--- config.mk ---
export PLATFORM = asap7
export DESIGN_NAME = imem_load_ctrl
export DESIGN_NICKNAME = d
export VERILOG_FILES = /design/src/rtl/imem_pkg.sv /design/src/rtl/imem_byte_serializer.sv /design/src/rtl/imem_load_ctrl.sv
export SDC_FILE = /design/constraint.sdc
export NUM_CORES = 1
export LEC_CHECK = 0
export ABC_AREA = 1
export BUFFER_PORTS_ARGS = -buffer_cell BUFx2_ASAP7_75t_R
export CAP_MARGIN = 20
export CORE_MARGIN = 2
export CORE_UTILIZATION = 35
export CORNER = TC
export CTS_CLUSTER_DIAMETER = 25
export CTS_CLUSTER_SIZE = 28
export DETAILED_ROUTE_END_ITERATION = 7
export PLACE_DENSITY = 0.59
export RECOVER_POWER = 50
export SLEW_MARGIN = 20
export SYNTH_ARGS = -nofsm -noshare
export SYNTH_HDL_FRONTEND = slang
export SYNTH_SLANG_ARGS = --single-unit
--- constraint.sdc ---
# times in ps, capacitances in fF
create_clock -name CLK -period 650 [get_ports CLK]
set_input_delay 32.5 -clock CLK [delete_from_list [all_inputs] [get_ports CLK]]
set_output_delay 32.5 -clock CLK [all_outputs]
set_load 0.5 [all_outputs]
--- src/rtl/imem_pkg.sv ---
// Shared constants and FSM state encoding for the instruction-memory loader.
// State values are plain localparams so older tools can consume the package.
package imem_pkg;

    localparam int MEM_BYTES_DEF = 256;
    localparam int ADDR_W_DEF    = 8;
    localparam int WORD_BYTES    = 4;

    typedef logic [2:0] imem_state_t;

    localparam imem_state_t IDLE = 3'd0;
    localparam imem_state_t WAIT = 3'd1;
    localparam imem_state_t B0   = 3'd2;
    localparam imem_state_t B1   = 3'd3;
    localparam imem_state_t B2   = 3'd4;
    localparam imem_state_t B3   = 3'd5;
    localparam imem_state_t FIN  = 3'd6;

endpackage

--- src/rtl/imem_byte_serializer.sv ---
// Splits a latched 32-bit word into four consecutive byte writes, LSB first,
// at ascending addresses; o_done marks the cycle carrying the last byte.
module imem_byte_serializer
    import imem_pkg::*;
#(
    parameter int ADDR_W = ADDR_W_DEF
) (
    input  logic              i_clk,
    input  logic              i_rst_n,
    input  logic              i_start,
    input  logic [31:0]       i_word,
    input  logic [ADDR_W:0]   i_base,
    output logic              o_we,
    output logic [ADDR_W:0]   o_addr,
    output logic [7:0]        o_wdata,
    output logic              o_done
);

    logic [31:0]     r_word;
    logic [1:0]      r_idx;
    logic            r_we;
    logic [ADDR_W:0] r_addr;
    logic [7:0]      r_wdata;
    logic [1:0]      w_idx_nxt;
    logic [7:0]      w_byte_nxt;

    assign w_idx_nxt = r_idx + 2'd1;

    always_comb begin
        w_byte_nxt = r_word[7:0];
        case (w_idx_nxt)
            2'd1:    w_byte_nxt = r_word[15:8];
            2'd2:    w_byte_nxt = r_word[23:16];
            2'd3:    w_byte_nxt = r_word[31:24];
            default: w_byte_nxt = r_word[7:0];
        endcase
    end

    // Reset drops r_we immediately, so a half-written word is abandoned.
    always_ff @(posedge i_clk) begin
        if (!i_rst_n) begin
            r_word  <= '0;
            r_idx   <= '0;
            r_we    <= 1'b0;
            r_addr  <= '0;
            r_wdata <= '0;
        end else if (i_start) begin
            r_word  <= i_word;
            r_idx   <= '0;
            r_we    <= 1'b1;
            r_addr  <= i_base;
            r_wdata <= i_word[7:0];
        end else if (r_we) begin
            if (r_idx == 2'd3) begin
                r_we <= 1'b0;
            end else begin
                r_idx   <= w_idx_nxt;
                r_addr  <= r_addr + (ADDR_W+1)'(1);
                r_wdata <= w_byte_nxt;
            end
        end
    end

    assign o_we    = r_we;
    assign o_addr  = r_addr;
    assign o_wdata = r_wdata;
    assign o_done  = r_we && (r_idx == 2'd3);

endmodule

--- src/rtl/imem_load_ctrl.sv ---
// Program loader and fetch/load arbiter for the byte-wide instruction memory.
// Optional running XOR checksum output enabled by IMEM_LOAD_CSUM_EN.
module imem_load_ctrl
    import imem_pkg::*;
#(
    parameter int MEM_BYTES = MEM_BYTES_DEF,
    parameter int ADDR_W    = ADDR_W_DEF,
    parameter int BASE_ADDR = 0
) (
    input  logic              CLK,
    input  logic              RST_N,
    input  logic              load_start,
    input  logic              load_last,
    input  logic              load_valid,
    input  logic [31:0]       load_data,
    output logic              load_ready,
    input  logic [31:0]       pc,
    output logic [31:0]       mem_addr,
    output logic              mem_we,
    output logic [7:0]        mem_wdata,
    output logic              cpu_stall,
    output logic              load_done,
    output logic              load_ovf,
`ifdef IMEM_LOAD_CSUM_EN
    output logic [31:0]       load_csum,
`endif
    output logic [ADDR_W-2:0] word_count
);

    // Pointer is one bit wider than the address so "full" is distinct from 0.
    localparam logic [ADDR_W:0] PTR_FULL = (ADDR_W+1)'(MEM_BYTES);
    localparam logic [ADDR_W:0] PTR_BASE = (ADDR_W+1)'(BASE_ADDR);
    localparam logic [ADDR_W:0] PTR_STEP = (ADDR_W+1)'(WORD_BYTES);

    imem_state_t       r_state;
    imem_state_t       w_state_nxt;
    logic [ADDR_W:0]   r_ptr;
    logic              r_last;
    logic [ADDR_W-2:0] r_word_count;
    logic              r_load_ovf;
    logic              r_load_ready;
    logic              r_cpu_stall;
    logic              r_load_done;
    logic              w_hs;
    logic              w_full;
    logic              w_ser_start;
    logic              w_ser_we;
    logic [ADDR_W:0]   w_ser_addr;
    logic [7:0]        w_ser_wdata;
    logic              w_ser_done;

    assign w_hs        = r_load_ready && load_valid;
    assign w_full      = (r_ptr == PTR_FULL);
    assign w_ser_start = w_hs && !w_full;

    always_comb begin
        w_state_nxt = r_state;
        case (r_state)
            IDLE:    if (load_start) w_state_nxt = WAIT;
            WAIT:    if (w_hs) w_state_nxt = w_full ? FIN : B0;
            B0:      w_state_nxt = B1;
            B1:      w_state_nxt = B2;
            B2:      w_state_nxt = B3;
            B3:      if (w_ser_done) w_state_nxt = r_last ? FIN : WAIT;
            FIN:     w_state_nxt = IDLE;
            default: w_state_nxt = IDLE;
        endcase
    end

    always_ff @(posedge CLK) begin
        if (!RST_N) begin
            r_state      <= IDLE;
            r_ptr        <= PTR_BASE;
            r_last       <= 1'b0;
            r_word_count <= '0;
            r_load_ovf   <= 1'b0;
            r_load_ready <= 1'b0;
            r_cpu_stall  <= 1'b0;
            r_load_done  <= 1'b0;
        end else begin
            r_state      <= w_state_nxt;
            r_load_ready <= (w_state_nxt == WAIT);
            r_cpu_stall  <= (w_state_nxt != IDLE);
            r_load_done  <= (w_state_nxt == FIN);
            if (r_state == IDLE && load_start) begin
                r_ptr        <= PTR_BASE;
                r_word_count <= '0;
                r_load_ovf   <= 1'b0;
            end else if (w_hs) begin
                r_last <= load_last;
                if (w_full) r_load_ovf <= 1'b1;
            end else if (r_state == B3 && w_ser_done) begin
                r_ptr        <= r_ptr + PTR_STEP;
                r_word_count <= r_word_count + (ADDR_W-1)'(1);
            end
        end
    end

    imem_byte_serializer #(
        .ADDR_W (ADDR_W)
    ) u_ser (
        .i_clk   (CLK),
        .i_rst_n (RST_N),
        .i_start (w_ser_start),
        .i_word  (load_data),
        .i_base  (r_ptr),
        .o_we    (w_ser_we),
        .o_addr  (w_ser_addr),
        .o_wdata (w_ser_wdata),
        .o_done  (w_ser_done)
    );

    // The CPU owns the address port whenever no session is running.
    always_comb begin
        if (r_state == IDLE) mem_addr = pc;
        else                 mem_addr = 32'(w_ser_addr);
    end

    assign mem_we     = w_ser_we;
    assign mem_wdata  = w_ser_wdata;
    assign load_ready = r_load_ready;
    assign cpu_stall  = r_cpu_stall;
    assign load_done  = r_load_done;
    assign load_ovf   = r_load_ovf;
    assign word_count = r_word_count;

`ifdef IMEM_LOAD_CSUM_EN
    logic [31:0] r_csum;

    always_ff @(posedge CLK) begin
        if (!RST_N) begin
            r_csum <= '0;
        end else if (r_state == IDLE && load_start) begin
            r_csum <= '0;
        end else if (w_hs) begin
            r_csum <= r_csum ^ load_data;
        end
    end

    assign load_csum = r_csum;
`endif

endmodule
==> results of run 1 <==
==> through the flow <==
stage          power (µW)  instance area, µm²
3_5_place_dp          218                65.2
4_1_cts               340                70.0
3_3_place_gp          218                65.2
2_1_floorplan         197                55.5
6_report              338                69.9
5_1_grt               348                69.9
==> worst paths after layout <==
check,start,endpoint
min,load_data[1],u_ser.o_wdata[1]
max,r_state[2],word_count[1]
min reg2reg,u_ser.r_word[6],u_ser.r_word[6]
max reg2reg,r_state[2],word_count[1]
==> flip-flops by register name (all words and copies together) (netlist names) <==
signal and flops:
r_last 1, word_count 7, load_done 1, u_ser.o_we 1
u_ser.r_idx 2, r_ptr 7, cpu_stall 1, u_ser.o_wdata 8
load_ovf 1, r_state 3, u_ser.r_word 25, load_ready 1
u_ser.o_addr 9
==> cell usage in the layout (no fill, tap or decap), types with 2 or more instances in the layout <==
| cell | n |
|---|---|
| OA22x2 | 4 |
| AND2x4 | 2 |
| OR2x2 | 2 |
| OA211x2 | 3 |
| XNOR2x2 | 2 |
| BUFx10 | 3 |
| AO22x1 | 6 |
| OAI21x1 | 17 |
| AND4x1 | 4 |
| INVx2 | 4 |
| BUFx24 | 2 |
| OAI22x1 | 2 |
| OA21x2 | 58 |
| AND2x2 | 35 |
| NAND2x1 | 37 |
| NAND3x1 | 5 |
| BUFx4 | 9 |
| NOR2x1 | 42 |
| AOI21x1 | 15 |
| NAND2x2 | 2 |
| INVx3 | 2 |
| XOR2x2 | 5 |
| OR3x1 | 6 |
| AND3x1 | 15 |
| INVx1 | 72 |
| DFFHQNx1 | 67 |
| BUFx2 | 157 |
| AO21x1 | 30 |
==> power by group <==
| part | internal (µW) | switching [µW] | total, µW |
|---|---|---|---|
| sequential | 134 | 4.45 | 139 |
| combinational | 40.9 | 36.0 | 77.0 |
| clock | 77.5 | 44.7 | 122 |
==> layer usage <==
layer / GRT usage, % / vias to the layer above / routed length, µm
M1: - / 1784 / -
M5: 2.35 / 0 / 59
M3: 9.52 / 199 / 526
M2: 13.5 / 2195 / 584
M4: 2.33 / 52 / 124
M6: 0 / 0 / 0
M7: 0 / - / 0
==> final cells by class <==
cell class | instances | area share (%)
clock buffer | 16 | 3.65
inverter | 79 | 5.17
multi-input combinational | 299 | 43.2
sequential | 67 | 27.9
tap | 92 | 3.84
timing repair buffer | 155 | 16.2
==> worst register-to-register path, stage by stage, from the launching register on <==
cell	delay, ps
DFFHQNx1	66
INVx1	29
NOR2x1	114
NAND2x1	72
AND2x2	53
INVx2	32
AO21x1	30
NOR2x1	10
==> cells by family after synthesis <==
group                  after synthesis  synth area share (%)
AO/OA/AOI/OAI                      137                  26.3
buffers and inverters               99                  9.87
flip-flops                          67                  35.2
AND/OR/NAND/NOR                    155                  26.6
XOR/XNOR                             7                  2.02
==> timing repair <==
action | 4_1_cts | 5_1_grt
resized for setup | 0 | 0
hold buffers | 30 | 2
hold endpoints to repair | 30 | 2
==> impl_metrics.tcl, run 1 <==
set metrics [dict create \
    powerDensity_nw_per_um2 4830 \
    synthFlopType "DFFHQNx1" \
    skew_ps 4.38 \
    drt_pass1_iterations 2 \
    hp-class "input port to flip-flop" \
    dieArea_um2 275 \
    critPathSlowestCell "NOR2x1" \
    async_reset_ff_share_pct 0 \
    netlist_instances 465 \
    path_cells "INVx1 -> NOR2x1 -> NAND2x1 -> AND2x2 -> INVx2 -> AO21x1 -> NOR2x1" \
    cp_num_cells 7 \
    die_width_um 16.6 \
    syn_area_um2 55.5 \
    cts_tree "done" \
    drive_gt1_share_pct 47.7 \
    ys_ff_latch 67 \
    core_um2 156 \
    rr_worst_depth 7 \
    crit_type "flip-flop to flip-flop" \
    routed_wl_mm 1.30 \
    timing.final.crit_period_ps 414 \
    holdWs_ps 3.67 \
    cts_setup_buffers 0 \
    fillers 791 \
    syn_nets 534 \
    arrival_ps 466 \
    yosysTopAreaCell "DFFHQNx1" \
    path_buf_inv 2 \
    status "finished clean" \
    hold_depth 3 \
    final_cells 708 \
    path_delay_family "simple AND/OR/NAND/NOR gates" \
    reg2reg_setup_slack_ps 236 \
    grt_max_degree 43 \
    endpoint_kind "flip-flop" \
    grt_pass1_wl_mm 2.04 \
    syn_avg_cell_area_um2 0.119 \
    multiInputGateArea_um2 30.2 \
    die_h_um 16.6 \
    p_leak_uw 0.0650 \
    layout-area-overhead-vs-synth_pct 25.9 \
    rows 46 \
    final-seq-area_um2 19.5 \
    ir_worst_vdd_mv 1.48 \
    grt_pass1_vias 3950 \
    diodes 0 \
    postRouteAntennaNets 0 \
    worst_slack_ps 236 \
    cp_slowest_stage_delay_ps 113 \
    wl_per_cell_um 1.83 \
    rsz0062_at_grt "false" \
    max_clock_freq_mhz 2410 \
    cpMostUsedCell "NOR2x1" \
    drtIter0Drc 38 \
    start_util_pct 35.7 \
    hpwl_mm 1.03 \
    maxSlewHeadroom_pct 9.45 \
    grtUsageTotal_pct 5.64 \
    htreeDepth 3 \
    synth_top_area_share_pct 35.2 \
    insertion_delay_ps 63 \
    crit_required_ps 702 \
    hold_viol_final 0 \
    vias 4230 \
    grt_remaining_overflow 0 \
    yosysSeqAreaShare_pct 35.2 \
    place.port_buffers 120 \
    synthTopCellsByCount "INVx1, DFFHQNx1, OA21x2" \
    ys_types 36 \
    setup_viol 0 \
    place_congestion 0.540 \
    via_per_inst 5.97 \
    drcViolationCount 0 \
    tightest_slew_ps 290 \
    clkSinkCount 67 \
    synth.most_common_cell "INVx1" \
    post-route-util_pct 44.9 \
    critPathMaxFanout 42 \
    ios 121 \
    pre_cts_ws_ps 315 \
    cts_buffers 9 \
    ys.warnings.count 1 \
    period_share_pct 63.7 \
    cap_violations 0 \
    synth_area_leaders "DFFHQNx1, OA21x2, NOR2x1, NAND2x1, AND2x2" \
    clk_path_buf_depth 2 \
    clk_pin_slew_ps 23 \
    drv_slew 0 \
    nets 680 \
    startpoint_type "flip-flop" \
    fin_setup_tns_ps 0 \
    cts-root-buf "BUFx4" \
    placed_cells 658 \
]
(Power assumes the default switching activity.)
==> run 2, diff against run 1 <==
--- a/config.mk
+++ b/config.mk
@@ -14,7 +14,7 @@
 export CTS_CLUSTER_DIAMETER = 25
 export CTS_CLUSTER_SIZE = 28
 export DETAILED_ROUTE_END_ITERATION = 7
-export PLACE_DENSITY = 0.59
+export PLACE_DENSITY = 0.61
 export RECOVER_POWER = 50
 export SLEW_MARGIN = 20
 export SYNTH_ARGS = -nofsm -noshare
==> constraint.sdc (replaced) <==
# times in ps, capacitances in fF
create_clock -name CLK -period 350 [get_ports CLK]
set_input_delay 17.5 -clock CLK [delete_from_list [all_inputs] [get_ports CLK]]
set_output_delay 17.5 -clock CLK [all_outputs]
set_load 0.5 [all_outputs]
==> run 2 against run 1 <==
  * Register-to-register slack worse by 200 ps
  * Sequential share of layout area down 0.79 points
  * Global-route usage rose by 0.26 points
  * Die area stayed put
  * Critical path depth shrank 1
  * Sequential power up 86%
  * Highest routed layer unchanged
  * Utilization grew 1.3 points
==> impl_metrics.tcl, run 2 (synthesis gave the netlist of run 1 again) <==
set metrics [dict create \
    status "finished clean" \
    vias 4470 \
    fin_setup_tns_ps 0 \
    tightest_slew_ps 140 \
    grt_remaining_overflow 0 \
    drt_pass1_iterations 3 \
    p_leak_uw 0.0666 \
    hpwl_mm 1.04 \
    maxSlewHeadroom_pct 56.2 \
    postRouteAntennaNets 0 \
    rows 46 \
    crit_required_ps 333 \
    multiInputGateArea_um2 30.1 \
    nets 717 \
    rsz0062_at_grt "false" \
    largest_register_ffs 25 \
    startpoint_type "flip-flop" \
    die_width_um 16.6 \
    die_h_um 16.6 \
    cp_slowest_stage_delay_ps 66 \
    wl_per_cell_um 1.80 \
    timing.final.crit_period_ps 322 \
    place_congestion 0.545 \
    period_share_pct 91.9 \
    clk_pin_slew_ps 24 \
    max_clock_freq_mhz 3110 \
    fillers 807 \
    powerDensity_nw_per_um2 8150 \
    hp-class "input port to flip-flop" \
    hold_viol_final 0 \
    dieArea_um2 275 \
    path_cells "INVx1 -> NOR2x2 -> BUFx3 -> NOR2x1 -> AO21x1 -> BUFx2" \
    grt_pass1_vias 4226 \
    wl_m2_um 601 \
    wl_m3_um 555 \
    clk_path_buf_depth 2 \
    ir_worst_vdd_mv 2.11 \
    top_layer_used "M5" \
    cts_resized 0 \
    cts_setup_buffers 0 \
    setup_viol 0 \
    clkSinkCount 67 \
    layout-area-overhead-vs-synth_pct 29.6 \
    placed_cells 665 \
    final_cell_mix "BUFx2, INVx1, DFFHQNx1, OA21x2, NOR2x1" \
    drv_slew 0 \
    grtUsageTotal_pct 5.90 \
    cts_tree "done" \
    final-seq-area_um2 19.5 \
    regMostFlops "u_ser.r_word" \
    grt_max_degree 42 \
    final_cells 745 \
    critPathSlowestCell "DFFHQNx1" \
    cts_hold_buffers 63 \
    drive_gt1_share_pct 50.4 \
    endpoint_kind "output port" \
    ios 121 \
    via_per_inst 6.00 \
    drcViolationCount 0 \
    cts_buffers 9 \
    skew_ps 3.91 \
    start_util_pct 35.7 \
    diodes 0 \
    path_buf_inv 3 \
    place.port_buffers 120 \
    grt_pass1_wl_mm 2.13 \
    insertion_delay_ps 64 \
    cap_violations 0 \
    htreeDepth 3 \
    p_total_uw 586 \
    critPathMaxFanout 41 \
    route.m4.wl_um 129 \
    crit_type "flip-flop to output port" \
    final_common_cell "BUFx2" \
    arrival_ps 304 \
    routed_wl_mm 1.34 \
    drtIter0Drc 51 \
    cts-root-buf "BUFx4" \
    core_um2 156 \
    path_delay_family "buffers and inverters" \
]
-- run 2: metrics by stage --
step                util [%]  cell area [µm²]  setup WS, ps  hold slack [ps]
finish                  46.2             72.0          28.3             3.95
global route            46.2             72.0          10.1            0.109
CTS                     46.5             72.4          25.9            0.220
detailed placement      42.4             65.9          54.7             45.0
global placement        42.4             65.9          60.0             44.8
floorplan                  -             55.5          97.9             28.3
-- run 2: power by group --
group / switching, µW / internal (µW) / total, µW
sequential: 8.41 / 249 / 258
combinational: 69.2 / 80.7 / 150
clock: 89.9 / 88.6 / 178
total: 167 / 419 / 586
-- run 2: tightest hold or removal path, stage by stage --
cell     delay [ps]
BUFx2            16
AND2x4           23
NAND2x1          14
AOI21x1          11
-- run 2: routing by layer --
metal	track usage, %	vias up
M1	-	1858
M2	14.2	2349
M3	10.0	212
M4	2.37	51
M5	2.39	0
M6	0	0
M7	0	-
-- run 2: layout make-up --
cell class	count	share of cell area (%)
clock buffers	12	2.15
clock inverters	4	0.507
inverters	79	4.98
multi-input cells	299	41.8
flip-flops and latches	67	27.2
well taps	92	3.73
repair buffers	192	19.6
-- run 2: worst paths after layout --
| path | from | to | slack (ps) | cells after the start |
|---|---|---|---|---|
| min | load_valid | u_ser.o_addr[6] | 4 | 4 |
| max reg2reg | u_ser.r_idx[0] | u_ser.o_addr[3] | 31 | 6 |
| min reg2reg | u_ser.r_word[6] | u_ser.r_word[6] | 54 | 1 |
| max | r_state[2] | mem_addr[2] | 28 | 6 |
==> run 3, diff against run 2 <==
--- a/config.mk
+++ b/config.mk
@@ -6,7 +6,6 @@
 export NUM_CORES = 1
 export LEC_CHECK = 0
 export ABC_AREA = 1
-export BUFFER_PORTS_ARGS = -buffer_cell BUFx2_ASAP7_75t_R
 export CAP_MARGIN = 20
 export CORE_MARGIN = 2
 export CORE_UTILIZATION = 35
@@ -14,7 +13,8 @@
 export CTS_CLUSTER_DIAMETER = 25
 export CTS_CLUSTER_SIZE = 28
 export DETAILED_ROUTE_END_ITERATION = 7
-export PLACE_DENSITY = 0.61
+export DONT_BUFFER_PORTS = 1
+export PLACE_DENSITY = 0.54
 export RECOVER_POWER = 50
 export SLEW_MARGIN = 20
 export SYNTH_ARGS = -nofsm -noshare
==> run 3 against run 2 <==
  * Clock power is 8% higher
  * Register-to-register slack improved by 4 ps
  * Clock skew rose by 0.18 ps
  * Worst setup slack better by 7.0 ps
  * Wire length increased by 0.60%
  * Cell count decreased by 11%
  * Via count decreased by 8.4%
  * Worst hold slack improved by 4.0 ps
  * Critical path depth grew 3
  * Clock-buffer cell count increased by 1
  * First-iteration DRC count is 57% higher
  * Maximum frequency increased by 2.2%
==> impl_metrics.tcl, run 3 (synthesis gave the netlist of run 1 again) <==
set metrics [dict create \
    start_util_pct 35.7 \
    worstSetupStartpoint "r_ptr[2]" \
    powerDensity_nw_per_um2 8750 \
    postRouteAntennaNets 0 \
    htreeDepth 3 \
    insertion_delay_ps 64 \
    dieArea_um2 275 \
    period_share_pct 89.9 \
    place.port_buffers 0 \
    p_leak_uw 0.0620 \
    timing.final.crit_period_ps 315 \
    grt_pass1_wl_mm 2.14 \
    critPathMaxFanout 27 \
    nets 636 \
    final_cell_mix "BUFx2, INVx1, DFFHQNx1, OA21x2, NOR2x1" \
    skew_ps 4.09 \
    grt_max_degree 42 \
    cts_setup_buffers 0 \
    hp-class "input port to flip-flop" \
    placed_cell_area_um2 57.0 \
    hpwl_mm 1.01 \
    endpoint_kind "flip-flop" \
    final_common_cell "BUFx2" \
    crit_type "flip-flop to flip-flop" \
    routed_wl_mm 1.35 \
    drcViolationCount 0 \
    drt_pass1_iterations 5 \
    die_h_um 16.6 \
    clk_path_buf_depth 2 \
    wl_per_cell_um 2.03 \
    clkSinkCount 67 \
    cts-root-buf "BUFx4" \
    status "finished clean" \
    ios 121 \
    die_width_um 16.6 \
    fin_setup_tns_ps 0 \
    place_congestion 0.540 \
    arrival_ps 367 \
    grt_remaining_overflow 0 \
    rsz0062_at_grt "false" \
    holdCritStartpoint "load_data[26]" \
    cts_tree "done" \
    grtUsageTotal_pct 6.00 \
    tightest_slew_ps 158 \
    layout-area-overhead-vs-synth_pct 19.1 \
    final_area_um2 66.1 \
    regMostFlops "u_ser.r_word" \
    maxSlewHeadroom_pct 50.7 \
    startpoint_type "flip-flop" \
    core_um2 156 \
    cap_violations 0 \
    grt_pass1_vias 4015 \
    max_clock_freq_mhz 3180 \
    setup_viol 0 \
    cts_buffers 9 \
    diodes 0 \
    drv_slew 0 \
    clk_pin_slew_ps 25 \
    drive_gt1_share_pct 43.2 \
    drtIter0Drc 80 \
    largest_register_ffs 25 \
    vias 4094 \
    crit_required_ps 403 \
    rows 46 \
    worstReg2RegStart "r_ptr[2]" \
    ir_worst_vdd_mv 2.35 \
    via_per_inst 6.17 \
    hold_viol_final 0 \
]
-- run 3: cell count changes in the layout (fill, tap and decap cells not counted) --
cell	before	now
BUFx2	188	107
BUFx4f	1	2
BUFx6f	1	0
INVx3	3	2
INVx2	4	3
INVx1	73	74
BUFx10	0	1
-- run 3: through the flow --
step                      utilization [%]  power, µW  setup WS (ps)  std cells  hold slack (ps)
after floorplan                         -        366           97.9        465             28.3
after global placement               36.6        373           71.2        544             26.3
after detailed placement             36.6        374           67.0        544             26.5
after CTS                            42.8        584           40.0        662          0.00921
after global routing                 42.5        600           21.6        664             2.84
final                                42.5        579           35.3        664             7.93
-- run 3: report_power, final --
| part | internal, µW | leakage (µW) | switching (µW) |
|---|---|---|---|
| Clock | 102 | 0.00273 | 90.3 |
| Sequential | 249 | 0.0148 | 8.28 |
| Combinational | 64.6 | 0.0445 | 64.8 |
-- run 3: final cells by class --
class	instances	area, µm²
fill	813	89.5
clock buffer	13	1.79
inverter	79	3.57
tap	92	2.68
multi-input combinational	299	30.1
sequential	67	19.5
clock inverter	3	0.292
timing repair buffer	111	8.15
-- run 3: path summary, 6_finish.rpt --
path,endpoint,slack (ps),cells after the start
max,u_ser.o_wdata[7],35,9
min,u_ser.r_word[26],8,4
max reg2reg,u_ser.o_wdata[7],35,9
min reg2reg,u_ser.o_addr[3],68,1
-- run 3: what timing repair did --
action	in CTS	in global routing
resized for setup	0	0
endpoints found under the setup margin	0	0
hold endpoints to repair	54	2
hold buffers	102	2
-- run 3: metal layers --
metal	track usage, %	vias up	wire, µm
M7	0	-	0
M6	0	0	0
M5	2.35	0	58
M4	2.37	51	123
M3	10.9	191	587
M2	13.7	2156	581
M1	-	1696	-
-- run 3: worst max-delay path, cell delays in order (launching register included) --
cell      delay, ps
DFFHQNx1         72
AND2x4           32
NAND2x1          17
INVx1            16
AOI21x1          25
BUFx3            49
AND3x1           36
BUFx2            19
AO21x1           14
BUFx2            18
